`src/rtl/voice_pkg.sv`:
```
// voice_pkg: shared widths, default key half-periods and the voice state type
// used by the voice scheduler and its tone voices.
package voice_pkg;
   localparam int KEY_W     = 2;
   localparam int DIV_W_DEF = 17;
   localparam int AGE_W_DEF = 4;
   localparam int HP0_DEF   = 113636;
   localparam int HP1_DEF   = 101238;
   localparam int HP2_DEF   = 95556;
   localparam int HP3_DEF   = 85131;
   typedef struct packed {
      logic                 busy;
      logic [KEY_W-1:0]     key;
      logic [AGE_W_DEF-1:0] age;
      logic [DIV_W_DEF-1:0] counter;
      logic                 phase;
   } voice_t;
endpackage

```
`src/rtl/tone_voice.sv`:
```
// tone_voice: one square-wave voice; phase toggles every half_period cycles while run is high.
module tone_voice
   import voice_pkg::*;
#(
   parameter int DIV_W = DIV_W_DEF
) (
   input  logic             CLK,
   input  logic             RST,
   input  logic             load,
   input  logic [DIV_W-1:0] half_period,
   input  logic             run,
   output logic             phase
);
   localparam logic [DIV_W-1:0] ONE = 1;
   logic [DIV_W-1:0] count;
   always_ff @(posedge CLK) begin
      if (RST || load || !run) begin
         count <= '0;
         phase <= 1'b0;
      end else if (count == half_period - ONE) begin
         count <= '0;
         phase <= ~phase;
      end else begin
         count <= count + ONE;
      end
   end
endmodule

```
`src/rtl/voice_scheduler.sv`:
```
// voice_scheduler: shares NUM_VOICES tone voices among NUM_KEYS key requesters with
// allocation, oldest-voice stealing and release, OR-mixing busy voices into AUDIO.
module voice_scheduler
   import voice_pkg::*;
#(
   parameter int NUM_KEYS   = 4,
   parameter int NUM_VOICES = 2,
   parameter int DIV_W      = DIV_W_DEF,
   parameter int AGE_W      = AGE_W_DEF,
   parameter int HP0        = HP0_DEF,
   parameter int HP1        = HP1_DEF,
   parameter int HP2        = HP2_DEF,
   parameter int HP3        = HP3_DEF
) (
   input  logic                        CLK,
   input  logic                        RST,
   input  logic [NUM_KEYS-1:0]         KEYS,
   output logic                        AUDIO,
   output logic [NUM_VOICES-1:0]       VOICE_BUSY,
   output logic [NUM_VOICES*KEY_W-1:0] VOICE_KEY,
   output logic                        STEAL
);
   localparam logic [NUM_KEYS-1:0]   KEY_ONE = 1;
   localparam logic [NUM_VOICES-1:0] V_ONE   = 1;
   localparam logic [AGE_W-1:0]      AGE_ONE = 1;
   logic [NUM_KEYS-1:0]   s1, s2, prev, pending, rise, fall, avail, clr;
   logic [NUM_VOICES-1:0] busy, phase, sel, idle_sel, old_sel, rel;
   logic [KEY_W-1:0]      key [NUM_VOICES];
   logic [AGE_W-1:0]      age [NUM_VOICES];
   logic [AGE_W-1:0]      best;
   logic [KEY_W-1:0]      k;
   logic [DIV_W-1:0]      hp [4];
   logic                  req, owned, steal_c;
   assign hp = '{DIV_W'(HP0), DIV_W'(HP1), DIV_W'(HP2), DIV_W'(HP3)};
   assign rise = s2 & ~prev;
   assign fall = ~s2 & prev;
   // A key falling in the same cycle it would be serviced is dropped, never allocated.
   assign avail = pending & ~fall;
   assign req = |avail;
   assign idle_sel = ~busy & (busy + V_ONE);
   always_comb begin
      k = '0;
      for (int i = NUM_KEYS - 1; i >= 0; i--)
         if (avail[i]) k = KEY_W'(i);
      owned = 1'b0;
      for (int v = 0; v < NUM_VOICES; v++)
         if (busy[v] && key[v] == k) owned = 1'b1;
      old_sel = V_ONE;
      best = age[0];
      for (int v = 1; v < NUM_VOICES; v++)
         if (age[v] > best) begin
            best = age[v];
            old_sel = V_ONE << v;
         end
      steal_c = req && !owned && &busy;
      sel = (req && !owned) ? (&busy ? old_sel : idle_sel) : '0;
      clr = req ? KEY_ONE << k : '0;
      for (int v = 0; v < NUM_VOICES; v++)
         rel[v] = busy[v] & fall[key[v]];
   end
   always_ff @(posedge CLK) begin
      if (RST) begin
         s1 <= '0;
         s2 <= '0;
         prev <= '0;
         pending <= '0;
         busy <= '0;
         STEAL <= 1'b0;
         AUDIO <= 1'b0;
         for (int v = 0; v < NUM_VOICES; v++) begin
            key[v] <= '0;
            age[v] <= '0;
         end
      end else begin
         s1 <= KEYS;
         s2 <= s1;
         prev <= s2;
         pending <= (pending & ~clr | rise) & ~fall;
         STEAL <= steal_c;
         AUDIO <= |(busy & phase);
         for (int v = 0; v < NUM_VOICES; v++)
            if (sel[v]) begin
               busy[v] <= 1'b1;
               key[v] <= k;
               age[v] <= '0;
            end else if (rel[v]) begin
               busy[v] <= 1'b0;
               key[v] <= '0;
            end else if (|sel && busy[v] && age[v] != '1) begin
               age[v] <= age[v] + AGE_ONE;
            end
      end
   end
   assign VOICE_BUSY = busy;
   for (genvar g = 0; g < NUM_VOICES; g++) begin : g_voice
      assign VOICE_KEY[g*KEY_W +: KEY_W] = key[g];
      tone_voice #(.DIV_W(DIV_W)) u_voice (
         .CLK        (CLK),
         .RST        (RST),
         .load       (sel[g] | rel[g]),
         .half_period(hp[key[g]]),
         .run        (busy[g]),
         .phase      (phase[g])
      );
   end
endmodule

```
`config.mk`:
```
export PLATFORM = asap7
export DESIGN_NAME = voice_scheduler
export DESIGN_NICKNAME = d
export VERILOG_FILES = /design/src/rtl/voice_pkg.sv /design/src/rtl/tone_voice.sv /design/src/rtl/voice_scheduler.sv
export SDC_FILE = /design/constraint.sdc
export NUM_CORES = 1
export LEC_CHECK = 0
export BUFFER_PORTS_ARGS = -buffer_cell BUFx3_ASAP7_75t_R
export CAP_MARGIN = 0
export CORE_MARGIN = 1
export CORE_UTILIZATION = 45
export CORNER = BC
export CTS_BUF_LIST = BUFx4_ASAP7_75t_R BUFx8_ASAP7_75t_R BUFx16f_ASAP7_75t_R
export DETAILED_ROUTE_END_ITERATION = 10
export PLACE_DENSITY = 0.71
export RECOVER_POWER = 25
export SLEW_MARGIN = 10
export SYNTH_ARGS = -nofsm -noshare
export SYNTH_HDL_FRONTEND = slang
export SYNTH_SLANG_ARGS = --single-unit
```
`constraint.sdc`:
```
# times in ps, capacitances in fF
create_clock -name CLK -period 320 [get_ports CLK]
set_input_delay 32 -clock CLK [delete_from_list [all_inputs] [get_ports CLK]]
set_output_delay 32 -clock CLK [all_outputs]
set_load 2 [all_outputs]
```
== Word level (Yosys, flattened, before mapping) ==
Memories as Yosys holds them, arrays and structs flattened.
Index checks and enable logic that the tools add are counted.

* Register bits after elaboration: 56
* Bits in writable memories: 12
* Bits of input ports: 6
* Output and inout bits: 8
* Word-level logic and storage cells: 143
* Memories kept: 2

{| class="wikitable"
|+ Memory list
! name !! words !! width !! read ports !! clocked after memory_dff !! wr ports !! RTL line !! RTL
|-
| age || 2 || 4 || 2 || 0 || 2 || voice_scheduler.sv:29 || <nowiki>logic [AGE_W-1:0] age [NUM_VOICES];</nowiki>
|-
| key || 2 || 2 || 2 || 0 || 2 || voice_scheduler.sv:28 || <nowiki>logic [KEY_W-1:0] key [NUM_VOICES];</nowiki>
|}

* Add/subtract/negate cells: 7
* $lt $le $gt $ge: 5
* Eq/ne operators: 6
* Shift operators: 1
* Multiplexer cells: 58
* Bitwise logic cells: 29
* Reduce and logical (&&, ||, !) cells: 23

{| class="wikitable"
|+ Operators with widths
! cell !! count
|-
| binary-select mux 17 bit (select 2 bit) || 2
|-
| 2-to-1 mux 17 bit || 4
|-
| adder 17 x 1 -> 17 bit (second input constant) || 2
|-
| == test 17 bit || 2
|-
| 2-to-1 mux 1 bit || 34
|-
| subtractor 17 x 1 -> 17 bit (second input constant) || 2
|-
| 2-to-1 mux 2 bit || 11
|-
| AND 4 bit || 5
|-
| 2-to-1 mux 4 bit || 5
|-
| NOT 4 bit || 4
|-
| OR 1 bit || 10
|-
| adder 4 x 1 -> 4 bit (second input constant) || 2
|-
| logical AND 1 bit || 8
|-
| inequality test 4 bit (second input constant) || 2
|-
| OR reduction 2 bit || 4
|-
| >= comparator 3 bit (second input constant) || 2
|-
| < comparator 2 x 3 -> 1 bit (second input constant) || 2
|-
| NOT 2 -> 3 bit || 2
|-
| AND 2 bit || 2
|-
| binary-select mux 1 bit (select 2 bit) || 2
|-
| == test 2 bit || 2
|-
| greater-than comparator 4 bit || 1
|-
| logical OR 1 bit || 4
|-
| OR 4 bit || 1
|-
| 9 further kinds || 14
|}

== Depth between registers and ports, before layout ==
Gate-level depths: netlist of run 1.

* Depth in word-level cells: 24
* Gate-level depth with buffers: 10
* Gate-level depth less buffers: 8

== Modules after synthesis ==
A second synthesis of run 1 with hierarchy kept.

* Cell total of the unflattened synthesis: 520
* Area total of the unflattened synthesis: 69.386 µm²

{| class="wikitable"
|+ Modules (own cells, without submodules)
! module !! times used !! cells each !! area each (µm²)
|-
| tone_voice || 2 || 144 || 19.858
|-
| voice_scheduler || 1 || 232 || 29.670
|}

== Worst setup path after synthesis of run 1 ==
No wires, ideal clock.

* Path kind: reg-to-reg
* Start: reg g_voice[0].u_voice.count[0]
* End: reg g_voice[0].u_voice.count[16]
* Setup time: 14.9 ps
* Data arrival time: 282.5 ps
* Data required time: 305.1 ps
* Slack: 22.6 ps
* Cell stages (with the launch flop): 10
* Clock period less this slack: 297.4 ps
* Cell sequence: DFFHQNx1 > BUFx6f > OR5x1 > OR3x2 > OR3x2 > OR3x2 > OR3x2 > OR4x1 > XOR2x2 > AND2x4

* Word-level cells in the longest chain between the ends: 2
* Elaborated cells between the ends (all ways): 3

{| class="wikitable"
|+ Ends and longest elaborated chain
! element !! RTL line !! RTL
|-
| start: declaration || tone_voice.sv:15 || <nowiki>logic [DIV_W-1:0] count;</nowiki>
|-
| start signal: assignment || tone_voice.sv:24 || <nowiki>count <= count + ONE;</nowiki>
|-
| parallel branches: the longest is 2 deep, another holds adder 17 x 1 -> 17 bit || - ||
|}

Parallel ways; which one is timed is not known.
A chain may end at the register's enable or synchronous reset.

== Worst setup path after layout of run 1 ==
* Start: reg g_voice[0].u_voice.count[4]
* End: reg g_voice[0].u_voice.count[16]

Same word-level chain as after synthesis.

==> impl_metrics.tcl, run 1 <==
set metrics [dict create \
    slowest_delay_ps 47 \
    area_growth_pct 10.2 \
    ys_seq_area_share_pct 38.9 \
    hold_ws_ps 7.27 \
    clock_latency_ps 46 \
    synthCells 401 \
    placeableCoreArea_um2 111 \
    cts_buffers 9 \
    fin_skew_ps 2.88 \
    fin_ws_ps 23.7 \
    antenna_cells 0 \
    finalSetupViolations 0 \
    rows 39 \
    clk_pin_slew_ps 16 \
    r2r_slack_ps 24 \
    final_util_pct 50.4 \
    vdd_drop_max_uv 4070 \
    place_congestion 0.530 \
    start_util_pct 45.7 \
    dr.pass1.iters 3 \
    critPathCaptureType "flip-flop" \
    cts_tree "done" \
    clock_sinks 68 \
    die_h_um 12.6 \
    r2r_cells 8 \
    p_leak_nw 36.8 \
    cp_common_cell "OR3x2" \
    endpoint "g_voice[0].u_voice.count[16]$_SDFF_PP0_" \
    cts_root_buf "BUFx4" \
    reg2reg_from "g_voice[0].u_voice.count[4]$_SDFF_PP0_" \
    status "complete, no violations" \
    arrival_ps 335 \
    worst_pin_slew_ps 83.3 \
    drive_above_1_share_pct 32.4 \
    ctsHoldBuffers 4 \
    final_common_cell "DFFHQNx1" \
    synth_area_um2 51.0 \
    powerDensity_nw_per_um2 11000 \
    synthFlopType "DFFHQNx1" \
    drv_slew 0 \
    path_cells "OR5x1 > OR3x2 > OR3x2 > OR3x2 > OR3x2 > OR4x1 > XOR2x2 > AND2x4" \
    syn_avg_cell_area_um2 0.127 \
    globalRouteOverflowTotal 0 \
    vias_per_cell 6.79 \
    final_cell_area_um2 56.2 \
    min_path_type "primary input to flip-flop" \
    synth-seq-cells 68 \
    ctsResizeCount 0 \
    clockBufferDepth 2 \
    grt_pass1_vias 3302 \
    rsz0062_at_grt "false" \
    dp_hpwl_um 599 \
    dp_slack_ps 22.1 \
    slew_headroom_pct 74.0 \
    synth_nets 407 \
    ys_warn_count 1 \
    min_period_ps 296 \
    async_flop_share_pct 0 \
    cpMaxStageDelayCell "DFFHQNx1" \
    drc 0 \
    die_w_um 12.6 \
    timing.rr.end "g_voice[0].u_voice.count[16]$_SDFF_PP0_" \
    grt_pass1_wl_um 1420 \
    fin_nets 432 \
    worstSetupPathType "flip-flop to flip-flop" \
    die_area_um2 160 \
    antenna_left 0 \
    routedWlPerCell_um 1.62 \
    vias 3443 \
    layout_common_cells "68 x DFFHQNx1, 43 x INVx1, 40 x AND3x1" \
    ioPinCount 14 \
    setup_tns_ps 0 \
    port_buffers 13 \
    synth.distinct_cells 36 \
    fill_cells 560 \
    finalCritPeriodShare_pct 92.6 \
    postPlaceCellArea_um2 54.3 \
    drt_iter0_markers 93 \
    cp-startpoint "g_voice[0].u_voice.count[4]$_SDFF_PP0_" \
    grt_usage_pct 6.57 \
    hold_violations 0 \
    cap_viol_max_count 0 \
    path_max_fanout 4 \
    max_freq_mhz 3380 \
    required_ps 358 \
    wirelength_um 822 \
    htree_levels 3 \
    postCtsSetupBuffers 0 \
    startpoint_type "flip-flop" \
    grt_max_degree 18 \
]
worst min path at each step:
stage	start	slack, ps	endpoint	cells past startpoint
floorplan	s1[0]$_SDFF_PP0_	33	s2[0]$_SDFF_PP0_	1
global placement	s1[0]$_SDFF_PP0_	33	s2[0]$_SDFF_PP0_	1
detailed placement	s1[0]$_SDFF_PP0_	33	s2[0]$_SDFF_PP0_	1
CTS	RST	2	VOICE_BUSY[1]$_SDFFE_PP0P_	2
global route	KEYS[2]	4	s1[2]$_SDFF_PP0_	3
finish	KEYS[0]	7	s1[0]$_SDFF_PP0_	3
where the power goes:
part | internal [W] | total, W | switching [W]
clock | 0.000124 | 0.000232 | 0.000108
combinational | 0.0000231 | 0.0000554 | 0.0000322
sequential | 0.000325 | 0.000330 | 0.00000430
total | 0.000473 | 0.000617 | 0.000144
cell usage after synthesis (all sizes together), types with 10 or more instances:
master  count  share of area [%]
INV        43                3.7
OAI21      10                2.3
NOR2       15                2.6
OR4        10                2.0
DFFHQN     68                 39
AND3       40                6.9
AO21       25                4.3
NAND2      28                4.9
AND2       32                5.6
BUF        17                2.7
OA21       18                3.6
OR2        11                1.9
OR3        20                3.5
per-stage QoR:
step	total power (W)	instances
floorplan	0.000388	401
global placement	0.000395	489
detailed placement	0.000395	489
CTS	0.000621	507
global route	0.000634	507
finish	0.000617	507
cells by family (layout without fill, tap and decap cells):
| family | count (synthesis) | count (layout) | share of synthesized area [%] |
|---|---|---|---|
| xor gates and xnor gates | 14 | 14 | 4.40 |
| and+or+nand+nor | 173 | 173 | 31.1 |
| buffers and inverters | 60 | 88 | 6.35 |
| AOI/OAI and AO/OA | 85 | 85 | 19.0 |
| DFF | 68 | 68 | 38.9 |
| adders and majority gates | 1 | 1 | 0.257 |
worst max-delay path: cells and delay by family, from the launching register on:
family,cells,cell delay [ps]
xor+xnor,1,27
simple gates,7,213
flops,1,47
registers in the layout, summed over array words and instances, names as in the netlist:
register               flops
s2                         4
STEAL                      1
s1                         4
age                        8
prev                       4
g_voice.u_voice.count     34
AUDIO                      1
key                        4
VOICE_BUSY                 2
pending                    4
g_voice.u_voice.phase      2
metal layers:
metal / part of all wire (%) / routed length (um) / vias up / global-route usage (%)
M2: 43 / 357 / 1843 / 14.8
M3: 49 / 400 / 134 / 13.0
M5: 1.2 / 10 / 0 / 1.50
M6: 0 / 0 / 0 / 0
M1: - / - / 1444 / -
M4: 6.6 / 54 / 22 / 2.81
M7: 0 / 0 / - / 0
cell type report:
cell class / instances / area [um^2] / area share [%]
inverter: 43 / 1.88 / 3.35
clock inverter: 1 / 0.0729 / 0.130
sequential: 68 / 19.8 / 35.3
multi-input combinational: 273 / 27.9 / 49.7
tap: 78 / 2.27 / 4.05
clock buffer: 13 / 1.62 / 2.88
timing repair buffer: 31 / 2.60 / 4.62
(Power assumes the default switching activity.)
==> run 2, diff against run 1 <==
--- a/config.mk
+++ b/config.mk
@@ -10,9 +10,8 @@
 export CORE_MARGIN = 1
 export CORE_UTILIZATION = 45
 export CORNER = BC
-export CTS_BUF_LIST = BUFx4_ASAP7_75t_R BUFx8_ASAP7_75t_R BUFx16f_ASAP7_75t_R
 export DETAILED_ROUTE_END_ITERATION = 10
-export PLACE_DENSITY = 0.71
+export PLACE_DENSITY = 0.7
 export RECOVER_POWER = 25
 export SLEW_MARGIN = 10
 export SYNTH_ARGS = -nofsm -noshare
==> impl_metrics.tcl, run 2 (synthesized netlist as in run 1, its figures left out) <==
set metrics [dict create \
    status "complete, no violations" \
    antenna_left 0 \
    powerDensity_nw_per_um2 11100 \
    ioPinCount 14 \
    final_cell_area_um2 56.6 \
    placeableCoreArea_um2 111 \
    globalRouteOverflowTotal 0 \
    min_path_type "primary input to flip-flop" \
    grt_usage_pct 6.52 \
    rows 39 \
    worstSetupPathType "flip-flop to flip-flop" \
    reg.largest.list "g_voice.u_voice.count (34), age (8)" \
    grt_pass1_vias 3188 \
    p_total_w 0.000631 \
    wl_m4_um 51 \
    finalCritPeriodShare_pct 93.2 \
    fin_nets 436 \
    min_period_ps 298 \
    start_util_pct 45.7 \
    top_register "g_voice.u_voice.count" \
    fin_skew_ps 4.75 \
    wl_m2_um 338 \
    critPathCaptureType "flip-flop" \
    cap_viol_max_count 0 \
    startpoint_type "flip-flop" \
    r2r_cells 8 \
    p_leak_nw 37.0 \
    dr.pass1.iters 4 \
    final_common_cell "DFFHQNx1" \
    vias 3471 \
    place_congestion 0.533 \
    ctsResizeCount 0 \
    area_growth_pct 11.0 \
    required_ps 359 \
    layout_common_cells "68 x DFFHQNx1, 43 x INVx1, 40 x AND3x1" \
    die_w_um 12.6 \
    hold_violations 0 \
    drc 0 \
    drt_iter0_markers 68 \
    clock_sinks 68 \
    die_area_um2 160 \
    dp_hpwl_um 602 \
    grt_pass1_wl_um 1370 \
    hold_path_end "s1[1]$_SDFF_PP0_" \
    arrival_ps 338 \
    reg2reg_from "g_voice[0].u_voice.count[4]$_SDFF_PP0_" \
    drive_above_1_share_pct 33.3 \
    worst_pin_slew_ps 80.0 \
    cts_tree "done" \
    timing.rr.end "g_voice[0].u_voice.count[16]$_SDFF_PP0_" \
    path_max_fanout 4 \
    cts_root_buf "BUFx2" \
    clk_pin_slew_ps 27 \
    antenna_cells 0 \
    max_freq_mhz 3350 \
    m3WireLength_um 427 \
    vias_per_cell 6.77 \
    clock_latency_ps 48 \
    largest_reg_flops 34 \
    vdd_drop_max_uv 5890 \
    port_buffers 13 \
    rsz0062_at_grt "false" \
    htree_levels 3 \
    slew_headroom_pct 75.0 \
    hold_start "KEYS[1]" \
    routedWlPerCell_um 1.63 \
    grt_max_degree 18 \
    hold_ws_ps 16.2 \
    finalSetupViolations 0 \
    r2r_slack_ps 22 \
    cts_buffers 9 \
    wirelength_um 834 \
    holdPathStages 4 \
    setup_tns_ps 0 \
    die_h_um 12.6 \
    clockBufferDepth 2 \
    postPlaceCellArea_um2 54.2 \
    drv_slew 0 \
]
run 2: cell count changes in the layout (fill, tap and decap cells not counted), sizes merged:
cell  change
INV       +2
BUF       +4
run 2: what timing repair did:
action / in CTS / in global routing
setup buffers: 0 / 0
endpoints found under the hold margin: 8 / 4
hold buffers: 5 / 4
run 2: final cells by class:
class                           instances  area (um^2)
Inverter                               43         1.88
Tap cell                               78         2.27
Multi-Input combinational cell        273         27.9
Fill cell                             584         54.8
Sequential cell                        68         19.8
Clock buffer                           13         1.56
Timing Repair Buffer                   35         2.87
Clock inverter                          3        0.277
run 2: worst max-delay path, cell delays in order (launching register included):
cell and delay (ps):
DFFHQNx1 49, OR5x1 44, OR3x2 33, OR3x2 30, OR3x2 30, OR3x2 31
OR4x1 32, XOR2x2 27, AND2x4 13
run 2: how the worst max path moves through the flow:
stage / to / slack, ps / start / cells past startpoint
floorplan: g_voice[0].u_voice.count[16]$_SDFF_PP0_ / 23 / g_voice[0].u_voice.count[0]$_SDFF_PP0_ / 9
global placement: g_voice[0].u_voice.count[16]$_SDFF_PP0_ / 26 / g_voice[0].u_voice.count[3]$_SDFF_PP0_ / 8
detailed placement: g_voice[0].u_voice.count[16]$_SDFF_PP0_ / 22 / g_voice[0].u_voice.count[4]$_SDFF_PP0_ / 8
CTS: g_voice[0].u_voice.count[16]$_SDFF_PP0_ / 23 / g_voice[0].u_voice.count[4]$_SDFF_PP0_ / 8
global route: g_voice[0].u_voice.count[16]$_SDFF_PP0_ / 17 / g_voice[0].u_voice.count[3]$_SDFF_PP0_ / 8
finish: g_voice[0].u_voice.count[16]$_SDFF_PP0_ / 22 / g_voice[0].u_voice.count[4]$_SDFF_PP0_ / 8
run 2: per-stage QoR:
stage                     cells  setup WS (ps)  util [%]
final                       513           21.7      50.8
after global routing        513           17.1      50.8
after CTS                   509           22.8      50.6
after detailed placement    488           22.5      48.6
after global placement      488           25.7      48.6
after floorplan             401           22.6         -
run 2: per-layer routing:
metal	GRT usage, %	vias up	share of wire, %
M7	0	-	0
M2	13.9	1874	41
M4	2.66	15	6.1
M5	2.12	0	2.0
M3	13.2	128	51
M1	-	1454	-
M6	0	0	0
run 2: power breakdown:
part / switching, W / total [W] / internal, W
combinational: 0.0000324 / 0.0000566 / 0.0000241
clock: 0.000125 / 0.000247 / 0.000122
sequential: 0.00000423 / 0.000328 / 0.000324
total: 0.000161 / 0.000631 / 0.000470
